==> config.mk <==
export PLATFORM = asap7
export DESIGN_NAME = reset_sequencer_flat
export DESIGN_NICKNAME = d
export VERILOG_FILES = /design/src/rtl/reset_sequencer_if.sv /design/src/rtl/reset_sequencer.sv /design/src/flat_wrapper.sv
export SDC_FILE = /design/constraint.sdc
export NUM_CORES = 1
export LEC_CHECK = 0
export BUFFER_PORTS_ARGS = -buffer_cell BUFx3_ASAP7_75t_R
export CAP_MARGIN = 20
export CELL_PAD_IN_SITES_DETAIL_PLACEMENT = 1
export CELL_PAD_IN_SITES_GLOBAL_PLACEMENT = 2
export CORE_MARGIN = 2
export CORE_UTILIZATION = 37
export CORNER = BC
export CTS_BUF_LIST = BUFx4_ASAP7_75t_R BUFx8_ASAP7_75t_R BUFx16f_ASAP7_75t_R
export CTS_CLUSTER_DIAMETER = 30
export DETAILED_ROUTE_END_ITERATION = 7
export PLACE_DENSITY = 0.88
export SETUP_SLACK_MARGIN = 50.0
export SLEW_MARGIN = 25
export SYNTH_ARGS = -nofsm -noshare
export SYNTH_HDL_FRONTEND = slang
export SYNTH_SLANG_ARGS = --single-unit
==> constraint.sdc <==
# times in ps, capacitances in fF
create_clock -name CLK -period 290 [get_ports CLK]
set_clock_uncertainty 20 [all_clocks]
set_input_delay 58 -clock CLK [delete_from_list [all_inputs] [get_ports CLK]]
set_output_delay 58 -clock CLK [all_outputs]
set_load 1 [all_outputs]
==> src/rtl/reset_sequencer_if.sv <==
`default_nettype none
// ============================================================================
// Module   : reset_sequencer_if
// Brief    : Request inputs and reset/halt pin outputs of the reset sequencer.
// Revision : 1.0  initial release
// ============================================================================
interface reset_sequencer_if;
    logic       TICK;
    logic       WD_EXPIRE;
    logic       SOFT_RST;
    logic       nRESET;
    logic       nHALT;
    logic       nZ80RESET;
    logic       WD_CLEAR;
    logic       SEQ_BUSY;
    logic [1:0] RST_CAUSE;

    // master: timebase/watchdog/CPU-pin side; slave: the sequencer itself
    modport master (
        output TICK, WD_EXPIRE, SOFT_RST,
        input  nRESET, nHALT, nZ80RESET, WD_CLEAR, SEQ_BUSY, RST_CAUSE
    );

    modport slave (
        input  TICK, WD_EXPIRE, SOFT_RST,
        output nRESET, nHALT, nZ80RESET, WD_CLEAR, SEQ_BUSY, RST_CAUSE
    );
endinterface
`default_nettype wire

==> src/rtl/reset_sequencer.sv <==
`default_nettype none
// ============================================================================
// Module   : reset_sequencer
// Brief    : Power-on / watchdog / soft reset sequencing for the 68K and Z80.
// Revision : 1.0  initial release
// ============================================================================
module reset_sequencer #(
    parameter int POR_CYCLES = 1024,
    parameter int RST_PULSE  = 16,
    parameter int Z80_DELAY  = 8,
    parameter int CNT_W      = 11
) (
    input  wire logic         CLK,
    input  wire logic         RST,
    reset_sequencer_if.slave  bus
);

    localparam logic [1:0] c_st_por    = 2'd0;
    localparam logic [1:0] c_st_run    = 2'd1;
    localparam logic [1:0] c_st_assert = 2'd2;
    localparam logic [1:0] c_st_rel68k = 2'd3;

    localparam logic [1:0] c_cause_por  = 2'd0;
    localparam logic [1:0] c_cause_soft = 2'd1;
    localparam logic [1:0] c_cause_wd   = 2'd2;

    // Terminal count of each timed state: exit on the TICK where CNT == L-1
    localparam logic [CNT_W-1:0] c_por_last   = CNT_W'(POR_CYCLES - 1);
    localparam logic [CNT_W-1:0] c_pulse_last = CNT_W'(RST_PULSE - 1);
    localparam logic [CNT_W-1:0] c_z80_last   = CNT_W'(Z80_DELAY - 1);

    logic [1:0]       r_state;
    logic [CNT_W-1:0] r_cnt;
    logic [1:0]       r_cause;
    logic             r_wd_prev;

    logic [1:0]       w_state_nxt;
    logic             w_cnt_clr;
    logic             w_wd_rise;
    logic             w_start_seq;

    assign w_wd_rise   = bus.WD_EXPIRE & ~r_wd_prev;
    assign w_start_seq = (r_state == c_st_run) && (w_wd_rise || bus.SOFT_RST);

    always_comb begin
        w_state_nxt = r_state;
        w_cnt_clr   = 1'b0;
        case (r_state)
            c_st_por: begin
                if (bus.TICK && (r_cnt == c_por_last)) begin
                    w_state_nxt = c_st_rel68k;
                    w_cnt_clr   = 1'b1;
                end
            end
            c_st_assert: begin
                if (bus.TICK && (r_cnt == c_pulse_last)) begin
                    w_state_nxt = c_st_rel68k;
                    w_cnt_clr   = 1'b1;
                end
            end
            c_st_rel68k: begin
                if (bus.TICK && (r_cnt == c_z80_last)) begin
                    w_state_nxt = c_st_run;
                    w_cnt_clr   = 1'b1;
                end
            end
            c_st_run: begin
                if (w_start_seq) begin
                    w_state_nxt = c_st_assert;
                    w_cnt_clr   = 1'b1;
                end
            end
            default: begin
                w_state_nxt = c_st_por;
                w_cnt_clr   = 1'b1;
            end
        endcase
    end

    always_ff @(posedge CLK) begin
        if (RST) begin
            r_state   <= c_st_por;
            r_cnt     <= '0;
            r_cause   <= c_cause_por;
            r_wd_prev <= 1'b0;
        end else begin
            // Edge history tracks WD_EXPIRE in every state, so a level still
            // high on return to RUN cannot retrigger a sequence.
            r_wd_prev <= bus.WD_EXPIRE;
            r_state   <= w_state_nxt;
            if (w_cnt_clr || (r_state == c_st_run)) begin
                r_cnt <= '0;
            end else if (bus.TICK) begin
                r_cnt <= r_cnt + 1'b1;
            end
            if (w_start_seq) begin
                r_cause <= w_wd_rise ? c_cause_wd : c_cause_soft;
            end
        end
    end

    // Pin levels depend on the state register alone, so they cannot glitch
    assign bus.nRESET    = (r_state == c_st_run) || (r_state == c_st_rel68k);
    assign bus.nHALT     = (r_state == c_st_run) || (r_state == c_st_rel68k);
    assign bus.nZ80RESET = (r_state == c_st_run);
    assign bus.WD_CLEAR  = (r_state != c_st_run);
    assign bus.SEQ_BUSY  = (r_state != c_st_run);
    assign bus.RST_CAUSE = r_cause;

endmodule
`default_nettype wire

==> src/flat_wrapper.sv <==
// flat-port wrapper written by rule: the top's interface ports become plain ports
module reset_sequencer_flat 
#(
    parameter int POR_CYCLES = 1024,
    parameter int RST_PULSE  = 16,
    parameter int Z80_DELAY  = 8,
    parameter int CNT_W      = 11
)
  (CLK, RST, bus_TICK, bus_WD_EXPIRE, bus_SOFT_RST, bus_nRESET, bus_nHALT, bus_nZ80RESET, bus_WD_CLEAR, bus_SEQ_BUSY, bus_RST_CAUSE);
  reset_sequencer_if bus_i ();
  input  wire logic CLK;
  input  wire logic RST;
  input wire logic [$bits(bus_i.TICK)-1:0] bus_TICK;
  input wire logic [$bits(bus_i.WD_EXPIRE)-1:0] bus_WD_EXPIRE;
  input wire logic [$bits(bus_i.SOFT_RST)-1:0] bus_SOFT_RST;
  output wire logic [$bits(bus_i.nRESET)-1:0] bus_nRESET;
  output wire logic [$bits(bus_i.nHALT)-1:0] bus_nHALT;
  output wire logic [$bits(bus_i.nZ80RESET)-1:0] bus_nZ80RESET;
  output wire logic [$bits(bus_i.WD_CLEAR)-1:0] bus_WD_CLEAR;
  output wire logic [$bits(bus_i.SEQ_BUSY)-1:0] bus_SEQ_BUSY;
  output wire logic [$bits(bus_i.RST_CAUSE)-1:0] bus_RST_CAUSE;
  assign bus_i.TICK = bus_TICK;
  assign bus_i.WD_EXPIRE = bus_WD_EXPIRE;
  assign bus_i.SOFT_RST = bus_SOFT_RST;
  assign bus_nRESET = bus_i.nRESET;
  assign bus_nHALT = bus_i.nHALT;
  assign bus_nZ80RESET = bus_i.nZ80RESET;
  assign bus_WD_CLEAR = bus_i.WD_CLEAR;
  assign bus_SEQ_BUSY = bus_i.SEQ_BUSY;
  assign bus_RST_CAUSE = bus_i.RST_CAUSE;
  reset_sequencer #(.POR_CYCLES(POR_CYCLES), .RST_PULSE(RST_PULSE), .Z80_DELAY(Z80_DELAY), .CNT_W(CNT_W)) u_core (.CLK(CLK), .RST(RST), .bus(bus_i));
endmodule
==> reports/qor.yml, run 1 <==
cts_setup_buffers: 0
die_h_um: 9.79
tightest_slew_ps: 102
p_leak_nw: 9.02
nNetsFinal: 108
syn-num-nets: 95
synthArstFlopShare_pct: 0
vdd_drop_max_mv: 7.37
yosys.area.top_type: "DFFHQNx1"
ant_nets: 0
grt_usage_pct: 2.90
postCtsResizedCells: 0
cellPowerDensity_nw_per_um2: 19200
clk_pin_slew_ps: 15
synth_top_area_share_pct: 37.6
drt-m2-wl_um: 96
cts_sinks: 16
syn_area_um2: 12.4
seqPwrFrac_pct: 40.8
ys_warn_count: 1
setup.worst_path.start_class: "flip-flop"
wl_m4_um: 12
fin_crit_sh_pct: 80.3
period_minus_slack_ps: 233
switching_share_pct: 30.8
finalPower_mw: 0.285
dr.pass1.iters: 2
dp_hpwl_um: 183
io_buffer_count: 11
drive_gt1_share_pct: 44.1
fin_setup_tns_ps: 0
grt_pass1_vias: 800
path_class: "flip-flop to output port"
seq_area_frac_synth_pct: 37.6
fmax_mhz: 4300
cts_buffers: 3
finalSetupViolCount: 0
syn_inst: 90
insertedDiodeCount: 0
synth_flop_cell: "DFFHQNx1"
grt_max_degree: 16
die_area_um2: 95.9
routedWlPerCell_um: 1.61
grt_pass1_wl_um: 365
postCtsHoldBufs: 0
report.final.slew_viol_count: 0
synth_commonest_cells: "DFFHQNx1 (16), INVx1 (10), OA21x2 (8)"
htreeDepth: 1
crit_fanout: 6
gr-total-overflow: 0
synth_most_common_cell: "DFFHQNx1"
cts-root-buf: "BUFx4"
status: "finished clean"
combPwrFrac_pct: 35.2
maxSlewHeadroom_pct: 68.3
vias: 839
wl_m3_um: 114
die_w_um: 9.79
synth.avg_cell_area_um2: 0.138
synth_cell_type_count: 26
placementRows: 20
cp.required_ps: 212
routed_wl_um: 229
cts_tree: "done"
synth.area.top_cells: "DFFHQNx1 (38%), OA21x2 (6.6%), OAI21x1 (5.6%)"
clock_path_buffers: 2
place.gp.congestion: 0.487
hold_class: "input pin to flip-flop"
io_pins: 12
p_clk_share_pct: 24.0
final_util_pct: 48.0
hold_violations: 0
ys_ff_latch: 16
cp_data_arrival_time_ps: 155
worstSetupEndpointType: "output port"
layout.filler_cells: 205
drtIter0Drc: 17
clk_latency_ps: 38
drv_cap: 0
initial_core_util_pct: 40.2
route.detailed.drc: 0
via_per_inst: 5.91
syn2layout_area_growth_pct: 19.4
rsz0062_at_grt: "no"
intPower_mw: 0.197
core_um2: 30.9
p_switching_mw: 0.0878
[power groups by stage]
stage	sequential, mW	clock (mW)	combinational, mW
after floorplan	0.117	0	0.0779
after global placement	0.119	0	0.100
after detailed placement	0.119	0	0.101
after CTS	0.116	0.0691	0.102
after global routing	0.117	0.0713	0.105
final	0.116	0.0684	0.100
[layout make-up]
| type | count | area [µm²] | share of cell area [%] |
|---|---|---|---|
| Sequential cell | 16 | 4.67 | 31.5 |
| Clock buffer | 4 | 0.481 | 3.24 |
| Multi-Input combinational cell | 60 | 7.03 | 47.4 |
| Timing Repair Buffer | 12 | 1.05 | 7.08 |
| Inverter | 10 | 0.437 | 2.95 |
| Tap cell | 40 | 1.17 | 7.87 |
[metal layers]
metal / part of all wire [%] / vias up / track usage [%]
M1: - / 344 / -
M2: 42 / 458 / 6.12
M3: 50 / 25 / 5.80
M4: 5.2 / 12 / 1.25
M5: 2.2 / 0 / 0.929
M6: 0 / 0 / 0
M7: 0 / - / 0
[critical path: stages, from the launching register on]
cell and delay (ps):
DFFHQNx1 47, INVx1 16, AND2x2 26, INVx1 12
BUFx3 14
[registers in the layout (all words and copies together) (netlist names)]
register	flops
u_core.r_state	2
u_core.r_wd_prev	1
u_core.r_cnt	11
u_core.bus.RST_CAUSE	2
[per-stage QoR]
step / area, µm² / std cells / worst slack (ps) / hold slack (ps)
after floorplan: 12.4 / 90 / 76.0 / 18.8
after global placement: 14.3 / 138 / 50.9 / 20.2
after detailed placement: 14.3 / 138 / 50.1 / 22.2
after CTS: 14.8 / 142 / 56.6 / 8.49
after global routing: 14.8 / 142 / 51.5 / 8.22
final: 14.8 / 142 / 57.3 / 8.30
[worst paths after layout]
check	slack, ps	to	cells past startpoint	from
max	57	bus_SEQ_BUSY	4	u_core.r_state[0]
min	8	u_core.bus.RST_CAUSE[0]	2	RST
max reg2reg	70	u_core.r_cnt[5]	4	u_core.r_cnt[4]
min reg2reg	22	u_core.bus.RST_CAUSE[0]	1	u_core.bus.RST_CAUSE[0]
[cells in the final DEF (no fill, tap or decap)]
cell type,synthesis,final
AO21x1,4,4
BUFx3,0,12
AND3x1,2,2
AND5x2,1,1
AOI211x1,3,3
OA21x2,8,8
AND4x2,1,1
XNOR2x2,3,3
OA211x2,5,5
BUFx4,0,3
OAI21x1,6,6
OR4x1,2,2
AOI221x1,1,1
OR2x2,1,1
OR3x1,6,6
OR2x4,1,1
OA22x2,1,1
AND2x2,5,5
AOI21x1,2,2
NAND2x1,1,1
NOR2x1,2,2
BUFx8,0,1
XOR2x2,2,2
OR5x1,1,1
AO211x2,1,1
DFFHQNx1,16,16
INVx1,10,10
AND4x1,1,1
[cell families (layout without fill, tap and decap cells)]
logic type	Yosys count	in the layout	synth area share, %
xor gates and xnor gates	5	5	6.46
buffers and inverters	14	26	5.87
and+or+nand+nor	24	24	19.6
DFF	16	16	37.6
AOI/OAI and AO/OA	31	31	30.5
No activity file was read; power rests on OpenSTA's default activity.
==> run 2, diff against run 1 <==
clock period = 240 ps   (was 290 ps; I/O delays follow)
==> run 2 against run 1 <==
Die area unchanged. Critical path depth unchanged. Setup slack got worse by 7.9 ps. Sequential power up 18%. Final cell count rose by 9.9%. Total power rose by 33%. Core utilization increased by 4.7 points. Non-clock buffer count rose by 14. First-iteration DRC count fell by 18%. Register-to-register slack worse by 20 ps. Highest routed layer unchanged.
==> reports/qor.yml, run 2 (same netlist as run 1, synthesis figures left out) <==
dr.pass1.iters: 2  # unchanged
placed_cell_area_um2: 14.5  # +1.1%
report.final.slew_viol_count: 0  # unchanged
worstSetupEndpointType: "output port"
clock_path_buffers: 2  # unchanged
syn2layout_area_growth_pct: 31.1
cp.required_ps: 172  # -40 ps
drv_cap: 0  # unchanged
finalSetupViolCount: 0  # unchanged
p_leak_nw: 11.1  # +23%
htreeDepth: 1  # unchanged
die_area_um2: 95.9  # unchanged
vias: 901  # +7.4%
clk_latency_ps: 38  # about the same
place.gp.congestion: 0.498  # +2.3%
cellPowerDensity_nw_per_um2: 23200  # +21%
fmax_mhz: 5250
fin_ws_ps: 49.3  # -7.91 ps
grt_usage_pct: 3.30  # +0.40 points
placementRows: 20  # unchanged
drtIter0Drc: 14  # -3
routedWlPerCell_um: 1.56  # -3.0%
grt_pass1_vias: 851  # +6.4%
grt_pass1_wl_um: 415  # +14%
gr-total-overflow: 0  # unchanged
cts_sinks: 16  # unchanged
routed_wl_um: 244  # +6.6%
maxSlewHeadroom_pct: 86.5  # +18 points
postLayoutCellArea_um2: 16.3  # +9.8%
hold_violations: 0  # unchanged
insertedDiodeCount: 0  # unchanged
via_per_inst: 5.78  # -2.2%
hold_class: "input pin to flip-flop"
largest_register_ffs: 11  # unchanged
rsz0062_at_grt: "yes"
pre_cts_ws_ps: 20.8  # -29.3 ps
hold_slack_ps: 2.70  # -5.61 ps
drive_gt1_share_pct: 54.3  # +10 points
setup.worst_path.start_class: "flip-flop"
crit_fanout: 3  # -3
layout_common_cells: "BUFx3 (23), DFFHQNx1 (14), INVx1 (8), OA21x2 (8)"
fin_setup_tns_ps: 0  # unchanged
die_h_um: 9.79  # unchanged
ant_nets: 0  # unchanged
vdd_drop_max_mv: 9.14  # +24%
cts_tree: "done"
route.detailed.drc: 0  # unchanged
core_um2: 30.9  # unchanged
clk_pin_slew_ps: 15  # about the same
regMostFlops: "u_core.r_cnt"
dp_hpwl_um: 183  # +0.16%
fin_crit_sh_pct: 79.4
cts_buffers: 3  # unchanged
cts-root-buf: "BUFx4"
io_buffer_count: 11  # unchanged
grt_max_degree: 17  # +1
cp_data_arrival_time_ps: 123  # -32 ps
status: "finished clean"
tightest_slew_ps: 43.1  # -58.4 ps
io_pins: 12  # unchanged
initial_core_util_pct: 40.2  # unchanged
nNetsFinal: 122  # +13%
final_common_cell: "BUFx3"
period_minus_slack_ps: 191
die_w_um: 9.79  # unchanged
path_class: "flip-flop to output port"
run 2: changes by cell type in the layout (fill, tap and decap cells not counted), sizes merged:
cell / before / now
BUF: 16 / 30
run 2: power by group:
group | internal, mW | switching [mW] | leakage, nW
clock | 0.0486 | 0.0330 | 0.381
combinational | 0.0898 | 0.0690 | 7.99
sequential | 0.126 | 0.0112 | 2.70
run 2: stage by stage:
stage / total power [mW] / utilization, % / instances
floorplan: 0.236 / - / 90
global placement: 0.264 / 46.9 / 139
detailed placement: 0.266 / 46.9 / 139
CTS: 0.379 / 52.6 / 156
global route: 0.389 / 52.7 / 156
finish: 0.377 / 52.7 / 156
run 2: final timing paths:
kind	startpoint	end	slack, ps	cells past startpoint
setup reg to reg	u_core.r_state[0]	u_core.r_cnt[7]	50	6
hold / removal	bus_WD_EXPIRE	u_core.r_wd_prev	3	2
setup / recovery	u_core.r_state[0]	bus_WD_CLEAR	49	4
hold reg to reg	u_core.bus.RST_CAUSE[0]	u_core.bus.RST_CAUSE[0]	21	1
run 2: timing repair:
action,4_1_cts,5_1_grt
gates cloned,0,0
endpoints found under the hold margin,1,0
pin swaps,3,1
resized for setup,4,1
endpoints found under the setup margin,14,11
hold buffers,1,0
setup buffers,12,0
run 2: critical path, stage by stage (launching register included):
cell and delay (ps):
DFFHQNx1 43, INVx2 8, AND2x4 16, INVx3 5
BUFx3 12
run 2: layout make-up:
| type | instances | area, µm² |
|---|---|---|
| Fill cell | 212 | 14.6 |
| Multi-Input combinational cell | 60 | 7.09 |
| Sequential cell | 16 | 4.69 |
| Timing Repair Buffer | 26 | 2.38 |
| Tap cell | 40 | 1.17 |
| Clock buffer | 4 | 0.481 |
| Inverter | 10 | 0.481 |
run 2: metal layers:
metal	routed length [µm]	track usage (%)
M7	0	0
M3	122	6.58
M2	98	6.75
M4	14	1.91
M5	8	0.845
M6	0	0
==> run 3, diff against run 2 <==
CORE_UTILIZATION = 34   (was 37)
PLACE_DENSITY = 0.86   (was 0.88)
clock period = 170 ps   (was 240 ps; I/O delays follow)
==> run 3 against run 2 <==
The flow now finishes with violations (setup timing). Clock power up 27%. Total power up 49%. Routed wire length up 14%. Core utilization up 0.73 points. Count of clock-buffer cells in the layout unchanged. Final cell count up 13%. Sequential share of layout area down 2.8 points. First-iteration DRC count unchanged. Critical path type unchanged. Critical endpoint unchanged. Largest cell class unchanged. Register-to-register slack worse by 65 ps. Critical path depth up 1. Non-clock buffer count up 18.
==> reports/qor.yml, run 3 (same netlist as run 1, synthesis figures left out) <==
combPwrFrac_pct: 48.2  # +6.1 points
clk_pin_slew_ps: 15  # about the same
cellPowerDensity_nw_per_um2: 31300  # +35%
vias: 990  # +9.9%
io_pins: 12  # unchanged
fmax_mhz: 5330
hold_depth: 3  # +1
p_switching_mw: 0.172  # +52%
tightest_slew_ps: 31.0  # -12.1 ps
largest_register_ffs: 11  # unchanged
r2r_slack_ps: -15  # -65 ps
placementRows: 21  # +5.0%
p_clk_share_pct: 18.4  # -3.2 points
vdd_drop_max_mv: 5.71  # -38%
drv_cap: 0  # unchanged
hold_path_end: "u_core.r_wd_prev"
worstSetupEndpointType: "output port"
die_w_um: 10.0  # +2.6%
r2r_start: "u_core.r_state[0]"
layout_common_cells: "BUFx3 (38), DFFHQNx1 (15), INVx1 (8), OA21x2 (8)"
insertedDiodeCount: 0  # unchanged
initial_core_util_pct: 36.9  # -3.3 points
grt_pass1_wl_um: 462  # +11%
cts-root-buf: "BUFx4"
drtIter0Drc: 14  # unchanged
fin_crit_sh_pct: 110
grt_max_degree: 13  # -4
clk_latency_ps: 38  # about the same
cp_cell_sequence: "BUFx3 -> INVx3 -> AND2x4 -> INVx3 -> BUFx3"
hold_class: "input pin to flip-flop"
fin_setup_tns_ps: -238  # -238 ps
ant_nets: 0  # unchanged
setup.worst_path.start_class: "flip-flop"
clock_path_buffers: 2  # unchanged
rsz0062_at_grt: "yes"
cts_tree: "done"
route.detailed.drc: 0  # unchanged
dp_hpwl_um: 214  # +17%
core_um2: 33.7  # +9.0%
seqPwrFrac_pct: 33.3  # -3.0 points
layout.filler_cells: 240  # +13%
finalSetupViolCount: 18  # +18
slowest_delay_ps: 39  # -3 ps
period_minus_slack_ps: 188
via_per_inst: 5.63  # -2.6%
final_common_cell: "BUFx3"
r2r_cells: 6  # unchanged
die_h_um: 10.0  # +2.6%
path_class: "flip-flop to output port"
place.gp.congestion: 0.495  # -0.66%
maxSlewHeadroom_pct: 90.3  # +3.8 points
cts_sinks: 16  # unchanged
regMostFlops: "u_core.r_cnt"
hold_violations: 0  # unchanged
violations: "setup timing"
holdCritStartpoint: "bus_WD_EXPIRE"
drive_gt1_share_pct: 60.4  # +6.1 points
cp.required_ps: 116  # -56 ps
grt_usage_pct: 3.59  # +0.29 points
r2r-end: "u_core.r_cnt[6]"
cp_slowest_cell: "DFFHQNx1"
switching_share_pct: 30.6  # +0.60 points
crit_fanout: 3  # unchanged
routed_wl_um: 279  # +14%
cp_data_arrival_time_ps: 134  # +11 ps
fin_ws_ps: -17.6  # -67.0 ps
final_util_pct: 53.4  # +0.73 points
htreeDepth: 1  # unchanged
routedWlPerCell_um: 1.59  # +1.4%
cts_buffers: 3  # unchanged
report.final.slew_viol_count: 0  # unchanged
nNetsFinal: 140  # +15%
syn2layout_area_growth_pct: 44.8
grt_pass1_vias: 1027  # +21%
intPower_mw: 0.390  # +48%
p_leak_nw: 13.2  # +19%
dr.pass1.iters: 2  # unchanged
io_buffer_count: 11  # unchanged
status: "complete, but fails checks"
gr-total-overflow: 0  # unchanged
die_area_um2: 101  # +5.2%
## run 3: cell count changes in the layout (fill, tap and decap cells not counted), sizes merged
cell	before	now
BUF	30	48
## run 3: critical path: cells and delay by family, from the launching register on
| family | cells | cell delay (ps) |
|---|---|---|
| buffers and inverters | 4 | 40 |
| flip-flops | 1 | 39 |
| AND/OR/NAND/NOR | 1 | 15 |
## run 3: area by class of cell
class                      instances  area [µm²]  share of cell area, %
tap                               42        1.22                   6.81
timing repair buffer              44        3.98                   22.1
inverter                          10       0.496                   2.76
sequential                        16        4.68                   26.0
multi-input combinational         60        7.20                   40.0
clock buffer                       4       0.408                   2.27
## run 3: worst max-delay path by stage
stage | end | slack (ps) | startpoint
3_3_place_gp | u_core.r_cnt[5] | -17 | u_core.r_cnt[3]
6_report | bus_WD_CLEAR | -18 | u_core.r_state[0]
5_1_grt | u_core.r_cnt[0] | -22 | u_core.r_state[0]
2_1_floorplan | u_core.r_cnt[5] | -34 | u_core.r_cnt[4]
3_5_place_dp | u_core.r_cnt[5] | -20 | u_core.r_cnt[3]
4_1_cts | bus_WD_CLEAR | -17 | u_core.r_state[0]
## run 3: repair_timing
action / 4_1_cts / 5_1_grt
endpoints found under the hold margin: 3 / 0
pin swaps: 6 / 0
gates resized for setup: 2 / 2
setup endpoints to repair: 22 / 22
setup buffers: 6 / 0
hold buffers: 3 / 0
gates cloned: 1 / 0
## run 3: per-stage QoR
| step | setup slack (ps) | instances | cell area, µm² | hold slack, ps | total power, mW |
|---|---|---|---|---|---|
| final | -17.6 | 176 | 18.0 | 2.14 | 0.563 |
| after global placement | -16.8 | 162 | 16.6 | 20.2 | 0.427 |
| after detailed placement | -20.4 | 162 | 16.6 | 21.3 | 0.431 |
| after floorplan | -34.4 | 90 | 12.6 | 9.81 | 0.342 |
| after CTS | -16.6 | 176 | 17.8 | 1.55 | 0.559 |
| after global routing | -22.0 | 176 | 18.0 | 2.67 | 0.581 |
## run 3: per-layer routing
metal	GRT usage (%)	share of wire, %	routed length [µm]	vias up
M7	0	0	0	-
M6	0	0	0	0
M5	1.12	2.5	7	0
M4	1.30	6.8	19	9
M3	7.67	50	139	34
M2	7.24	41	113	539
M1	-	-	-	408
## run 3: power by group through the flow
stage / Sequential, mW / Combinational [mW] / Clock, mW
floorplan: 0.202 / 0.140 / 0
global placement: 0.194 / 0.233 / 0
detailed placement: 0.194 / 0.237 / 0
CTS: 0.188 / 0.268 / 0.103
global route: 0.189 / 0.284 / 0.108
finish: 0.188 / 0.271 / 0.104
